===== config.mk =====
export PLATFORM = asap7
export DESIGN_NAME = synch_filter_multi
export DESIGN_NICKNAME = d
export VERILOG_FILES = /design/src/rtl/synch_pkg.sv /design/src/rtl/synch_filter_chan.sv /design/src/rtl/synch_filter_multi.sv
export SDC_FILE = /design/constraint.sdc
export NUM_CORES = 1
export LEC_CHECK = 0
export BUFFER_PORTS_ARGS = -buffer_cell BUFx4_ASAP7_75t_R
export CAP_MARGIN = 20
export CORE_ASPECT_RATIO = 1.5
export CORE_UTILIZATION = 35
export CORNER = WC
export DETAILED_ROUTE_END_ITERATION = 12
export SLEW_MARGIN = 20
export SYNTH_ARGS = -nofsm -noshare
export SYNTH_HDL_FRONTEND = slang
export SYNTH_HIERARCHICAL = 1
export SYNTH_MINIMUM_KEEP_SIZE = 0
export SYNTH_SLANG_ARGS = --single-unit

===== constraint.sdc =====
# times in ps, capacitances in fF
create_clock -name CLK -period 310 [get_ports CLK]
set_input_delay 31 -clock CLK [delete_from_list [all_inputs] [get_ports CLK]]
set_output_delay 31 -clock CLK [all_outputs]
set_load 5 [all_outputs]

===== src/rtl/synch_pkg.sv =====
// -----------------------------------------------------------------------------
// synch_pkg
// Shared constants and helpers for the multi-channel synchronizer/filter.
//   SYNCH_STAGES_DEF : default synchronizer depth
//   clog2()          : ceiling log2, usable in constant expressions
//   cnt_width()      : filter counter width, never narrower than one bit
// -----------------------------------------------------------------------------
package synch_pkg;

    localparam int SYNCH_STAGES_DEF = 3;

    function automatic int clog2(input int value);
        int result;
        result = 0;
        for (int v = value - 1; v > 0; v = v >> 1) begin
            result = result + 1;
        end
        return result;
    endfunction

    // FILT_CYCLES=1 gives clog2()=0; keep a 1-bit counter so the vector stays legal.
    function automatic int cnt_width(input int filt_cycles);
        return (clog2(filt_cycles) < 1) ? 1 : clog2(filt_cycles);
    endfunction

endpackage


===== src/rtl/synch_filter_chan.sv =====
// -----------------------------------------------------------------------------
// synch_filter_chan
// One channel: STAGES-deep synchronizer chain, stability filter and
// registered edge pulses.
//   clk, rst_n   : clock, async active-low reset
//   async_bit    : asynchronous input (sampled only by chain[0])
//   filt_en      : 0 bypasses the stability filter
//   sync_raw     : last chain stage
//   sync_out     : filtered level
//   rise, fall   : one-cycle pulses, aligned with the sync_out change
//   rise_nxt,
//   fall_nxt     : next-state values of rise/fall, for the shared CHG flop
// -----------------------------------------------------------------------------
module synch_filter_chan
    import synch_pkg::*;
#(
    parameter int   STAGES      = SYNCH_STAGES_DEF,
    parameter int   FILT_CYCLES = 4,
    parameter logic RST_BIT     = 1'b0
) (
    input  logic clk,
    input  logic rst_n,
    input  logic async_bit,
    input  logic filt_en,
    output logic sync_raw,
    output logic sync_out,
    output logic rise,
    output logic fall,
    output logic rise_nxt,
    output logic fall_nxt
);

    localparam int            CW       = cnt_width(FILT_CYCLES);
    localparam logic [CW-1:0] CNT_LAST = CW'(FILT_CYCLES - 1);

    logic [STAGES-1:0] chain;
    logic [CW-1:0]     cnt_q;
    logic [CW-1:0]     cnt_d;
    logic              out_d;
    logic              filt_en_q;
    logic              bypass;

    always_ff @(posedge clk or negedge rst_n) begin
        if (!rst_n) begin
            chain <= {STAGES{RST_BIT}};
        end else begin
            chain <= {chain[STAGES-2:0], async_bit};
        end
    end

    assign sync_raw = chain[STAGES-1];
    assign bypass   = !filt_en || (FILT_CYCLES == 1);

    always_comb begin
        out_d = sync_out;
        cnt_d = cnt_q;
        if (sync_raw == sync_out) begin
            cnt_d = '0;
        end else if (bypass) begin
            out_d = sync_raw;
            cnt_d = '0;
        end else if (filt_en != filt_en_q) begin
            // Filter just re-enabled: start qualification from scratch.
            cnt_d = '0;
        end else if (cnt_q == CNT_LAST) begin
            out_d = sync_raw;
            cnt_d = '0;
        end else begin
            cnt_d = cnt_q + 1'b1;
        end
    end

    assign rise_nxt = out_d & ~sync_out;
    assign fall_nxt = ~out_d & sync_out;

    always_ff @(posedge clk or negedge rst_n) begin
        if (!rst_n) begin
            sync_out  <= RST_BIT;
            cnt_q     <= '0;
            rise      <= 1'b0;
            fall      <= 1'b0;
            filt_en_q <= 1'b1;
        end else begin
            sync_out  <= out_d;
            cnt_q     <= cnt_d;
            rise      <= rise_nxt;
            fall      <= fall_nxt;
            filt_en_q <= filt_en;
        end
    end

endmodule


===== src/rtl/synch_filter_multi.sv =====
// -----------------------------------------------------------------------------
// synch_filter_multi
// WIDTH independent synchronizer + glitch-filter channels with edge pulses.
//   CLK, RST_N : clock, async active-low reset (release synchronous to CLK)
//   ASYNC_IN   : asynchronous inputs, one bit per channel
//   FILT_EN    : quasi-static; 0 makes SYNC_OUT follow SYNC_RAW one cycle later
//   SYNC_RAW   : synchronized, unfiltered levels
//   SYNC_OUT   : filtered levels
//   RISE, FALL : one-cycle pulses when a SYNC_OUT bit changes
//   CHG        : high in any cycle where a RISE or FALL bit is high
// -----------------------------------------------------------------------------
module synch_filter_multi
    import synch_pkg::*;
#(
    parameter int               WIDTH       = 4,
    parameter int               STAGES      = SYNCH_STAGES_DEF,
    parameter int               FILT_CYCLES = 4,
    parameter logic [WIDTH-1:0] RST_VAL     = {WIDTH{1'b0}}
) (
    input  logic             CLK,
    input  logic             RST_N,
    input  logic [WIDTH-1:0] ASYNC_IN,
    input  logic             FILT_EN,
    output logic [WIDTH-1:0] SYNC_RAW,
    output logic [WIDTH-1:0] SYNC_OUT,
    output logic [WIDTH-1:0] RISE,
    output logic [WIDTH-1:0] FALL,
    output logic             CHG
);

    logic [WIDTH-1:0] rise_nxt;
    logic [WIDTH-1:0] fall_nxt;

    for (genvar i = 0; i < WIDTH; i++) begin : g_chan
        synch_filter_chan #(
            .STAGES      (STAGES),
            .FILT_CYCLES (FILT_CYCLES),
            .RST_BIT     (RST_VAL[i])
        ) u_chan (
            .clk       (CLK),
            .rst_n     (RST_N),
            .async_bit (ASYNC_IN[i]),
            .filt_en   (FILT_EN),
            .sync_raw  (SYNC_RAW[i]),
            .sync_out  (SYNC_OUT[i]),
            .rise      (RISE[i]),
            .fall      (FALL[i]),
            .rise_nxt  (rise_nxt[i]),
            .fall_nxt  (fall_nxt[i])
        );
    end

    // Built from the channels' next-state pulses so CHG lines up with RISE/FALL.
    always_ff @(posedge CLK or negedge RST_N) begin
        if (!RST_N) begin
            CHG <= 1'b0;
        end else begin
            CHG <= |(rise_nxt | fall_nxt);
        end
    end

endmodule


==> qor.txt, run 1 <==
Clock Skew = 7.85 ps
Synthesized area = 21.9 um2
Pwr dens = 6070 nW/um2
Clock Pin Slew Worst Setup and Hold Paths = 53 ps
Post-synthesis simple-gate area fraction = 15.7%
Clk network pwr share = 30.9%
# rows = 35
Die area = 98.7 um2
Tcrit/Tclk final = 99.7%
Seq cells post-synth = 37
Placed cell count = 259
Main combinational cell family by area after synthesis = simple AND/OR/NAND/NOR gates
Final setup viols = 0
Fin cells = 295
Die X = 8.45 um
Unrepaired setup endpoints after global routing = true
Area growth syn-to-layout = 48.0%
Drt wl/cell = 1.24 um
Reg2Reg Launch Point = g_chan[3].u_chan/cnt_q[1]$_DFF_PN0_
Routed wl M3 = 223 um
Layout cell share with drive strength beyond 1 = 45.8%
Startpoint Class = register
Maximum vdd drop = 1.78 mV
Max Slew Vio Count = 0
Synthesized instance count = 113
Reg area = 14.0 um2
Initial Util = 36.0%
Synth Warn # = 36
Worst-Skew Late Latency = 79 ps
DR iter-0 viols = 16
CORE AREA = 60.7 um2
M2 WL = 103 um
Io pins = 24
Die Y-Extent = 11.7 um
Worst-Margin Slew = 214 ps
Post-detail-place hpwl = 274 um
Grt ovf = 0
# nets final = 231
Largest net degree at the start of global routing = 34
Switching power = 65.0 uW
Post-synthesis sequential area ratio = 64.2%
Pint = 131 uW
Slew headroom = 33.0%
Routability cong. = 0.508
Synthesized area per cell = 0.193 um2
Min-delay src = ASYNC_IN[0]
Critical path arrival = 382 ps
CTS Buf Count = 5
Final hold vios = 0
Max cap viols = 0
Crit. End Element = register
Switching portion of total power = 33.1%
Root buffer cell = BUFx2
Vias in the first global route = 1,362
Status = finished clean
Setup CP Type = reg -> reg
Clk buf depth = 2
DR vias = 1,348
XOR/XNOR Fraction of Synth Area = 6.40%
CTS sink cnt = 37
Sequential share of power = 45.6%
Fraction of the mapped netlist area in compound gates = 6.67%
Comb power frac = 23.6%
Worst EP required = 383 ps
Worst Hold Class = in -> reg
CTS tree = done
Antenna Nets Post-Route = 0
Cells on worst reg2reg path = 4
Drt drc = 0
First-pass GRT wire length = 614 um
Htree depth = 2
F_max = 3230 MHz
Pre-antenna DRT Iters = 2
Overall Power = 196 uW
GRT Resource Usage Total = 5.09%
Total detailed-routing wirelength = 365 um
M4 WL post-DR = 26 um
# diodes = 0
Crit path time final = 309 ps
Post-DR vias/cell = 4.57
Count of different cell masters after synthesis = 12
Adder-Cell Fraction of Synth Area = 0%
Worst Hold Depth = 3
Filler cells = 317
CP Max Fanout = 3
Multi-input gate area = 6.28 um2
Leakage power = 285 nW
# port buffers = 23
Top routing layer in use = M5
Worst Setup SP = g_chan[3].u_chan/cnt_q[1]$_DFF_PN0_
==> layout make-up <==
type | count | area share, %
inverter | 29 | 4.24
tap | 70 | 6.31
sequential | 37 | 43.4
clock inverter | 2 | 0.496
multi-input combinational | 42 | 19.4
tie | 37 | 5.00
clock buffer | 6 | 1.67
timing repair buffer | 72 | 19.5
==> worst paths after layout <==
check / end / slack, ps
max: CHG$_DFF_PN0_ / 0.8
min reg2reg: g_chan[3].u_chan/chain[2]$_DFF_PN0_ / 61
min in group asynchronous: g_chan[3].u_chan/filt_en_q$_DFF_PN1_ / 28
max in group asynchronous: CHG$_DFF_PN0_ / 130
min: g_chan[0].u_chan/chain[0]$_DFF_PN0_ / 8
max reg2reg: CHG$_DFF_PN0_ / 0.8
==> power groups by stage <==
stage | sequential, mW | clock [mW] | combinational [mW]
after floorplan | 0.0948 | 0 | 0.0211
after global placement | 0.0927 | 0 | 0.0388
after detailed placement | 0.0929 | 0 | 0.0394
after CTS | 0.0895 | 0.0623 | 0.0444
after global routing | 0.0899 | 0.0655 | 0.0486
final | 0.0895 | 0.0607 | 0.0462
==> worst max-delay path, cell delays in order (launching register included) <==
cell,delay [ps]
DFFASRHQNx1,103
OA31x2,56
NOR3x1,25
OR4x1,60
OR5x1,60
==> through the flow <==
step	util (%)	TNS [ps]	hold WS, ps	cell area, um2	setup slack [ps]
2_1_floorplan	-	-18.5	-11.8	23.3	-18.5
3_3_place_gp	48.1	0	49.7	29.2	10.9
3_5_place_dp	48.1	0	49.6	29.2	5.06
4_1_cts	52.0	-3.11	1.80	31.6	-2.21
5_1_grt	53.3	-12.2	0.881	32.3	-8.19
6_report	53.3	0	8.25	32.3	0.803
==> state kept, by name, summed over array words and instances, names as in the netlist <==
register,flops
g_chan.u_chan/fall,4
g_chan.u_chan/chain,12
g_chan.u_chan/rise,4
CHG,1
g_chan.u_chan/filt_en_q,4
g_chan.u_chan/cnt_q,8
g_chan.u_chan/sync_out,4
==> timing repair <==
item	CTS	global route
endpoints found under the setup margin	6	5
gates resized for setup	5	5
pin swaps	7	3
gates cloned	0	0
setup buffers	8	3
hold endpoints to repair	43	7
hold buffers	13	4
==> cells in the mapped netlist <==
cell,instances,area [um2]
DFFASRHQNx1,37,14.0
INVx1,25,1.09
NOR3x1,12,1.92
AND4x2,8,0.933
XOR2x1,8,1.40
TIEHIx1,5,0.219
INVx2,4,0.233
NAND2x1,4,0.350
OA22x2,4,0.583
OA31x2,4,0.875
OR4x1,1,0.102
OR5x1,1,0.117
==> cells by family (layout without fill, tap and decap cells) <==
group | after synthesis | after routing
and+or+nand+nor | 26 | 26
xor gates and xnor gates | 8 | 8
DFF | 37 | 37
AOI/OAI and AO/OA | 8 | 8
buffers and inverters | 29 | 109
other | 5 | 37
==> layer usage <==
layer	track usage [%]	vias to the layer above
M4	2.09	14
M3	12.1	57
M7	0	-
M5	2.11	0
M1	-	523
M6	0	0
M2	8.28	754
==> layout by cell type, fill, tap and decap left out <==
cell type,n
BUFx3,2
INVx3,1
BUFx12f,1
AND4x2,8
TIEHIx1,37
BUFx8,1
OA31x2,4
INVx1,22
NAND2x1,4
OR5x1,1
BUFx6f,3
BUFx4,21
DFFASRHQNx1,37
OR4x1,1
INVx4,1
XOR2x1,8
BUFx2,50
INVx2,7
NOR3x1,12
OA22x2,4
(Power assumes the default switching activity.)
==> inputs of run 2 (changes only) <==
--- a/config.mk
+++ b/config.mk
@@ -11,9 +11,8 @@
 export CORE_UTILIZATION = 35
 export CORNER = WC
 export DETAILED_ROUTE_END_ITERATION = 12
+export HOLD_SLACK_MARGIN = 6.0
 export SLEW_MARGIN = 20
 export SYNTH_ARGS = -nofsm -noshare
 export SYNTH_HDL_FRONTEND = slang
-export SYNTH_HIERARCHICAL = 1
-export SYNTH_MINIMUM_KEEP_SIZE = 0
 export SYNTH_SLANG_ARGS = --single-unit
==> qor.txt, run 2 <==
Critical path arrival = 343 ps (was 382 ps)
Initial Util = 36.7% (was 36.0%)
R2r endpoint = g_chan[1].u_chan.rise$_DFF_PN0_ (was CHG$_DFF_PN0_)
Main synth FF type = DFFASRHQNx1 (unchanged)
Crit path time final = 296 ps (was 309 ps)
Area growth syn-to-layout = 32.0% (was 48.0%)
Routability cong. = 0.496 (was 0.508)
# rows = 34 (was 35)
Yosys top cell by area = DFFASRHQNx1 (unchanged)
Post-detail-place hpwl = 223 um (was 274 um)
Top routing layer in use = M5 (unchanged)
Worst-Margin Slew = 218 ps (was 214 ps)
Die area = 96.0 um2 (was 98.7 um2)
Vias in the first global route = 1,257 (was 1,362)
Post-synthesis sequential area ratio = 61.1% (was 64.2%)
Post-synth top cells = DFFASRHQNx1, INVx1, BUFx2 (was DFFASRHQNx1, INVx1, NOR3x1)
Worst Setup SP = g_chan[3].u_chan.filt_en_q$_DFF_PN1_ (was g_chan[3].u_chan/cnt_q[1]$_DFF_PN0_)
Pwr dens = 6160 nW/um2 (was 6070 nW/um2)
Top cell type's share of synthesized area = 61.1% (was 64.2%)
Filler cells = 310 (was 317)
CP Cell Sequence = BUFx2 > OR3x1 > NAND2x1 > AND3x1 (was OA31x2 > NOR3x1 > OR4x1 > OR5x1)
Leakage power = 235 nW (was 285 nW)
DP Area = 25.6 um2 (was 29.2 um2)
Total detailed-routing wirelength = 313 um (was 365 um)
Slowest-stage cell, CP = DFFASRHQNx1 (unchanged)
Most common cell in the netlist = DFFASRHQNx1 (unchanged)
Top flop regs = g_chan.u_chan.chain x12, g_chan.u_chan.cnt_q x8 (was g_chan.u_chan/chain x12, g_chan.u_chan/cnt_q x8)
Largest net degree at the start of global routing = 34 (unchanged)
CTS sink cnt = 34 (was 37)
Worst-Skew Late Latency = 73 ps (was 79 ps)
CORE AREA = 57.5 um2 (was 60.7 um2)
Antenna Nets Post-Route = 0 (unchanged)
Hold_ws = 15.6 ps (was 8.25 ps)
Status = finished clean (unchanged)
Max incr delay on CP = 107 ps (was 103 ps)
Number of flip-flops in the largest register = 12 (unchanged)
GRT Resource Usage Total = 4.49% (was 5.09%)
Synthesized instance count = 127 (was 113)
Pre-antenna DRT Iters = 2 (unchanged)
Clock Skew = 5.67 ps (was 7.85 ps)
# diodes = 0 (unchanged)
Crit path buf inv count = 1 (was 0)
Unrepaired setup endpoints after global routing = false (was true)
Final Cell Area = 27.8 um2 (was 32.3 um2)
Synth top area cells = DFFASRHQNx1, XOR2x2, BUFx2 (was DFFASRHQNx1, NOR3x1, XOR2x1)
Reg2reg setup slack = 14 ps (was 0.8 ps)
Synthesized area = 21.1 um2 (was 21.9 um2)
DR vias = 1,243 (was 1,348)
Io pins = 24 (unchanged)
Util after Layout = 48.4% (was 53.3%)
Die X = 8.34 um (was 8.45 um)
CTS Buf Count = 5 (unchanged)
Synthesized area per cell = 0.166 um2 (was 0.193 um2)
CTS tree = done (unchanged)
Slew headroom = 31.9% (was 33.0%)
Cells on worst reg2reg path = 4 (unchanged)
Worst setup endpoint = g_chan[1].u_chan.rise$_DFF_PN0_ (was CHG$_DFF_PN0_)
Grt ovf = 0 (unchanged)
# nets final = 204 (was 231)
Synth Warn # = 1 (was 36)
Ys async rst share = 100% (unchanged)
Clock Pin Slew Worst Setup and Hold Paths = 43 ps (was 53 ps)
Drt drc = 0 (unchanged)
Crit path depth = 4 (unchanged)
M4 WL post-DR = 24 um (was 26 um)
Largest Register = g_chan.u_chan.chain (was g_chan.u_chan/chain)
Worst EP required = 357 ps (was 383 ps)
Min-delay src = ASYNC_IN[1] (was ASYNC_IN[0])
Die Y-Extent = 11.5 um (was 11.7 um)
F_max = 3380 MHz (was 3230 MHz)
Reg2Reg Launch Point = g_chan[3].u_chan.filt_en_q$_DFF_PN1_ (was g_chan[3].u_chan/cnt_q[1]$_DFF_PN0_)
CP Max Fanout = 5 (was 3)
Startpoint Class = register (unchanged)
Root buffer cell = BUFx2 (unchanged)
Htree depth = 2 (unchanged)
Worst Hold Class = in -> reg (unchanged)
Setup CP Type = reg -> reg (unchanged)
Max cap viols = 0 (unchanged)
Crit. End Element = register (unchanged)
Post-DR vias/cell = 4.69 (was 4.57)
TNS Setup = 0 ps (unchanged)
First-pass GRT wire length = 541 um (was 614 um)
Clk buf depth = 2 (unchanged)
# port buffers = 23 (unchanged)
Tcrit/Tclk final = 95.5% (was 99.7%)
Critical path's top delay family = simple AND/OR/NAND/NOR gates (unchanged)
DR iter-0 viols = 33 (was 16)
Drt wl/cell = 1.18 um (was 1.24 um)
Final setup viols = 0 (unchanged)
Final hold vios = 0 (unchanged)
Layout cell share with drive strength beyond 1 = 40.1% (was 45.8%)
M2 WL = 92 um (was 103 um)
Seq cells post-synth = 34 (was 37)
Most frequent cells in the layout = DFFASRHQNx1, TIEHIx1, BUFx2 (was BUFx2, DFFASRHQNx1, TIEHIx1)
Routed wl M3 = 182 um (was 223 um)
Max Slew Vio Count = 0 (unchanged)
Count of different cell masters after synthesis = 19 (was 12)
Maximum vdd drop = 1.57 mV (was 1.78 mV)
run 2: cell types whose count changed after synthesis, moves of 4 or more:
cell	previous run	this run
NOR3x1	12	0
AND3x2	0	4
INVx2	4	0
OA21x2	0	4
BUFx2	0	16
OA22x2	4	0
AND3x1	0	12
TIEHIx1	5	1
AND4x2	8	0
XOR2x1	8	0
XOR2x2	0	8
run 2: metal layers:
layer	up-vias	global-route usage [%]
M1	476	-
M2	693	7.41
M3	55	10.2
M4	19	2.07
M5	0	2.13
M6	0	0
M7	-	0
run 2: kinds of logic after synthesis:
group | synth area share [%]
other cells | 0.207
simple gates | 11.5
flops | 61.1
compound gates | 7.19
xor+xnor | 8.36
buf+inv | 11.6
run 2: how the worst min path moves through the flow:
stage,end,depth (start not counted),slack (ps)
6_report,g_chan[1].u_chan.chain[0]$_DFF_PN0_,3,16
3_5_place_dp,g_chan[0].u_chan.chain[0]$_DFF_PN0_,1,50
2_1_floorplan,g_chan[3].u_chan.filt_en_q$_DFF_PN1_,0,-12
5_1_grt,g_chan[3].u_chan.chain[0]$_DFF_PN0_,3,6
4_1_cts,g_chan[3].u_chan.chain[0]$_DFF_PN0_,3,12
3_3_place_gp,g_chan[3].u_chan.chain[0]$_DFF_PN0_,1,50
run 2: layout make-up:
cell class,instances,area (um2),share of cell area (%)
repair buffers,47,4.11,14.8
flip-flops and latches,34,12.9,46.3
well taps,68,1.98,7.12
multi-input cells,49,5.72,20.5
clock buffers,7,0.510,1.83
tie cells,34,1.49,5.34
inverters,26,1.15,4.14
run 2: power by group:
group | switching [mW] | total (mW) | internal [mW]
combinational | 0.0215 | 0.0415 | 0.0198
clock | 0.0302 | 0.0479 | 0.0177
sequential | 0.00306 | 0.0822 | 0.0790
total | 0.0547 | 0.172 | 0.117
run 2: worst register-to-register path, stage by stage, from the launching register on:
cell	delay, ps
DFFASRHQNx1	107
BUFx2	51
OR3x1	50
NAND2x1	22
AND3x1	39
run 2: repair_timing:
| item | in CTS | in global routing |
|---|---|---|
| hold buffers | 15 | 0 |
| resized for setup | 0 | 1 |
| setup endpoints to repair | 6 | 2 |
| setup buffers | 6 | 2 |
| endpoints found under the hold margin | 39 | 0 |
run 2: per-stage QoR:
stage	power [mW]	cells	worst slack, ps
final	0.172	265	14.0
after global routing	0.179	265	2.51
after CTS	0.172	263	1.76
after detailed placement	0.121	235	18.3
after global placement	0.121	235	22.7
after floorplan	0.113	160	19.1
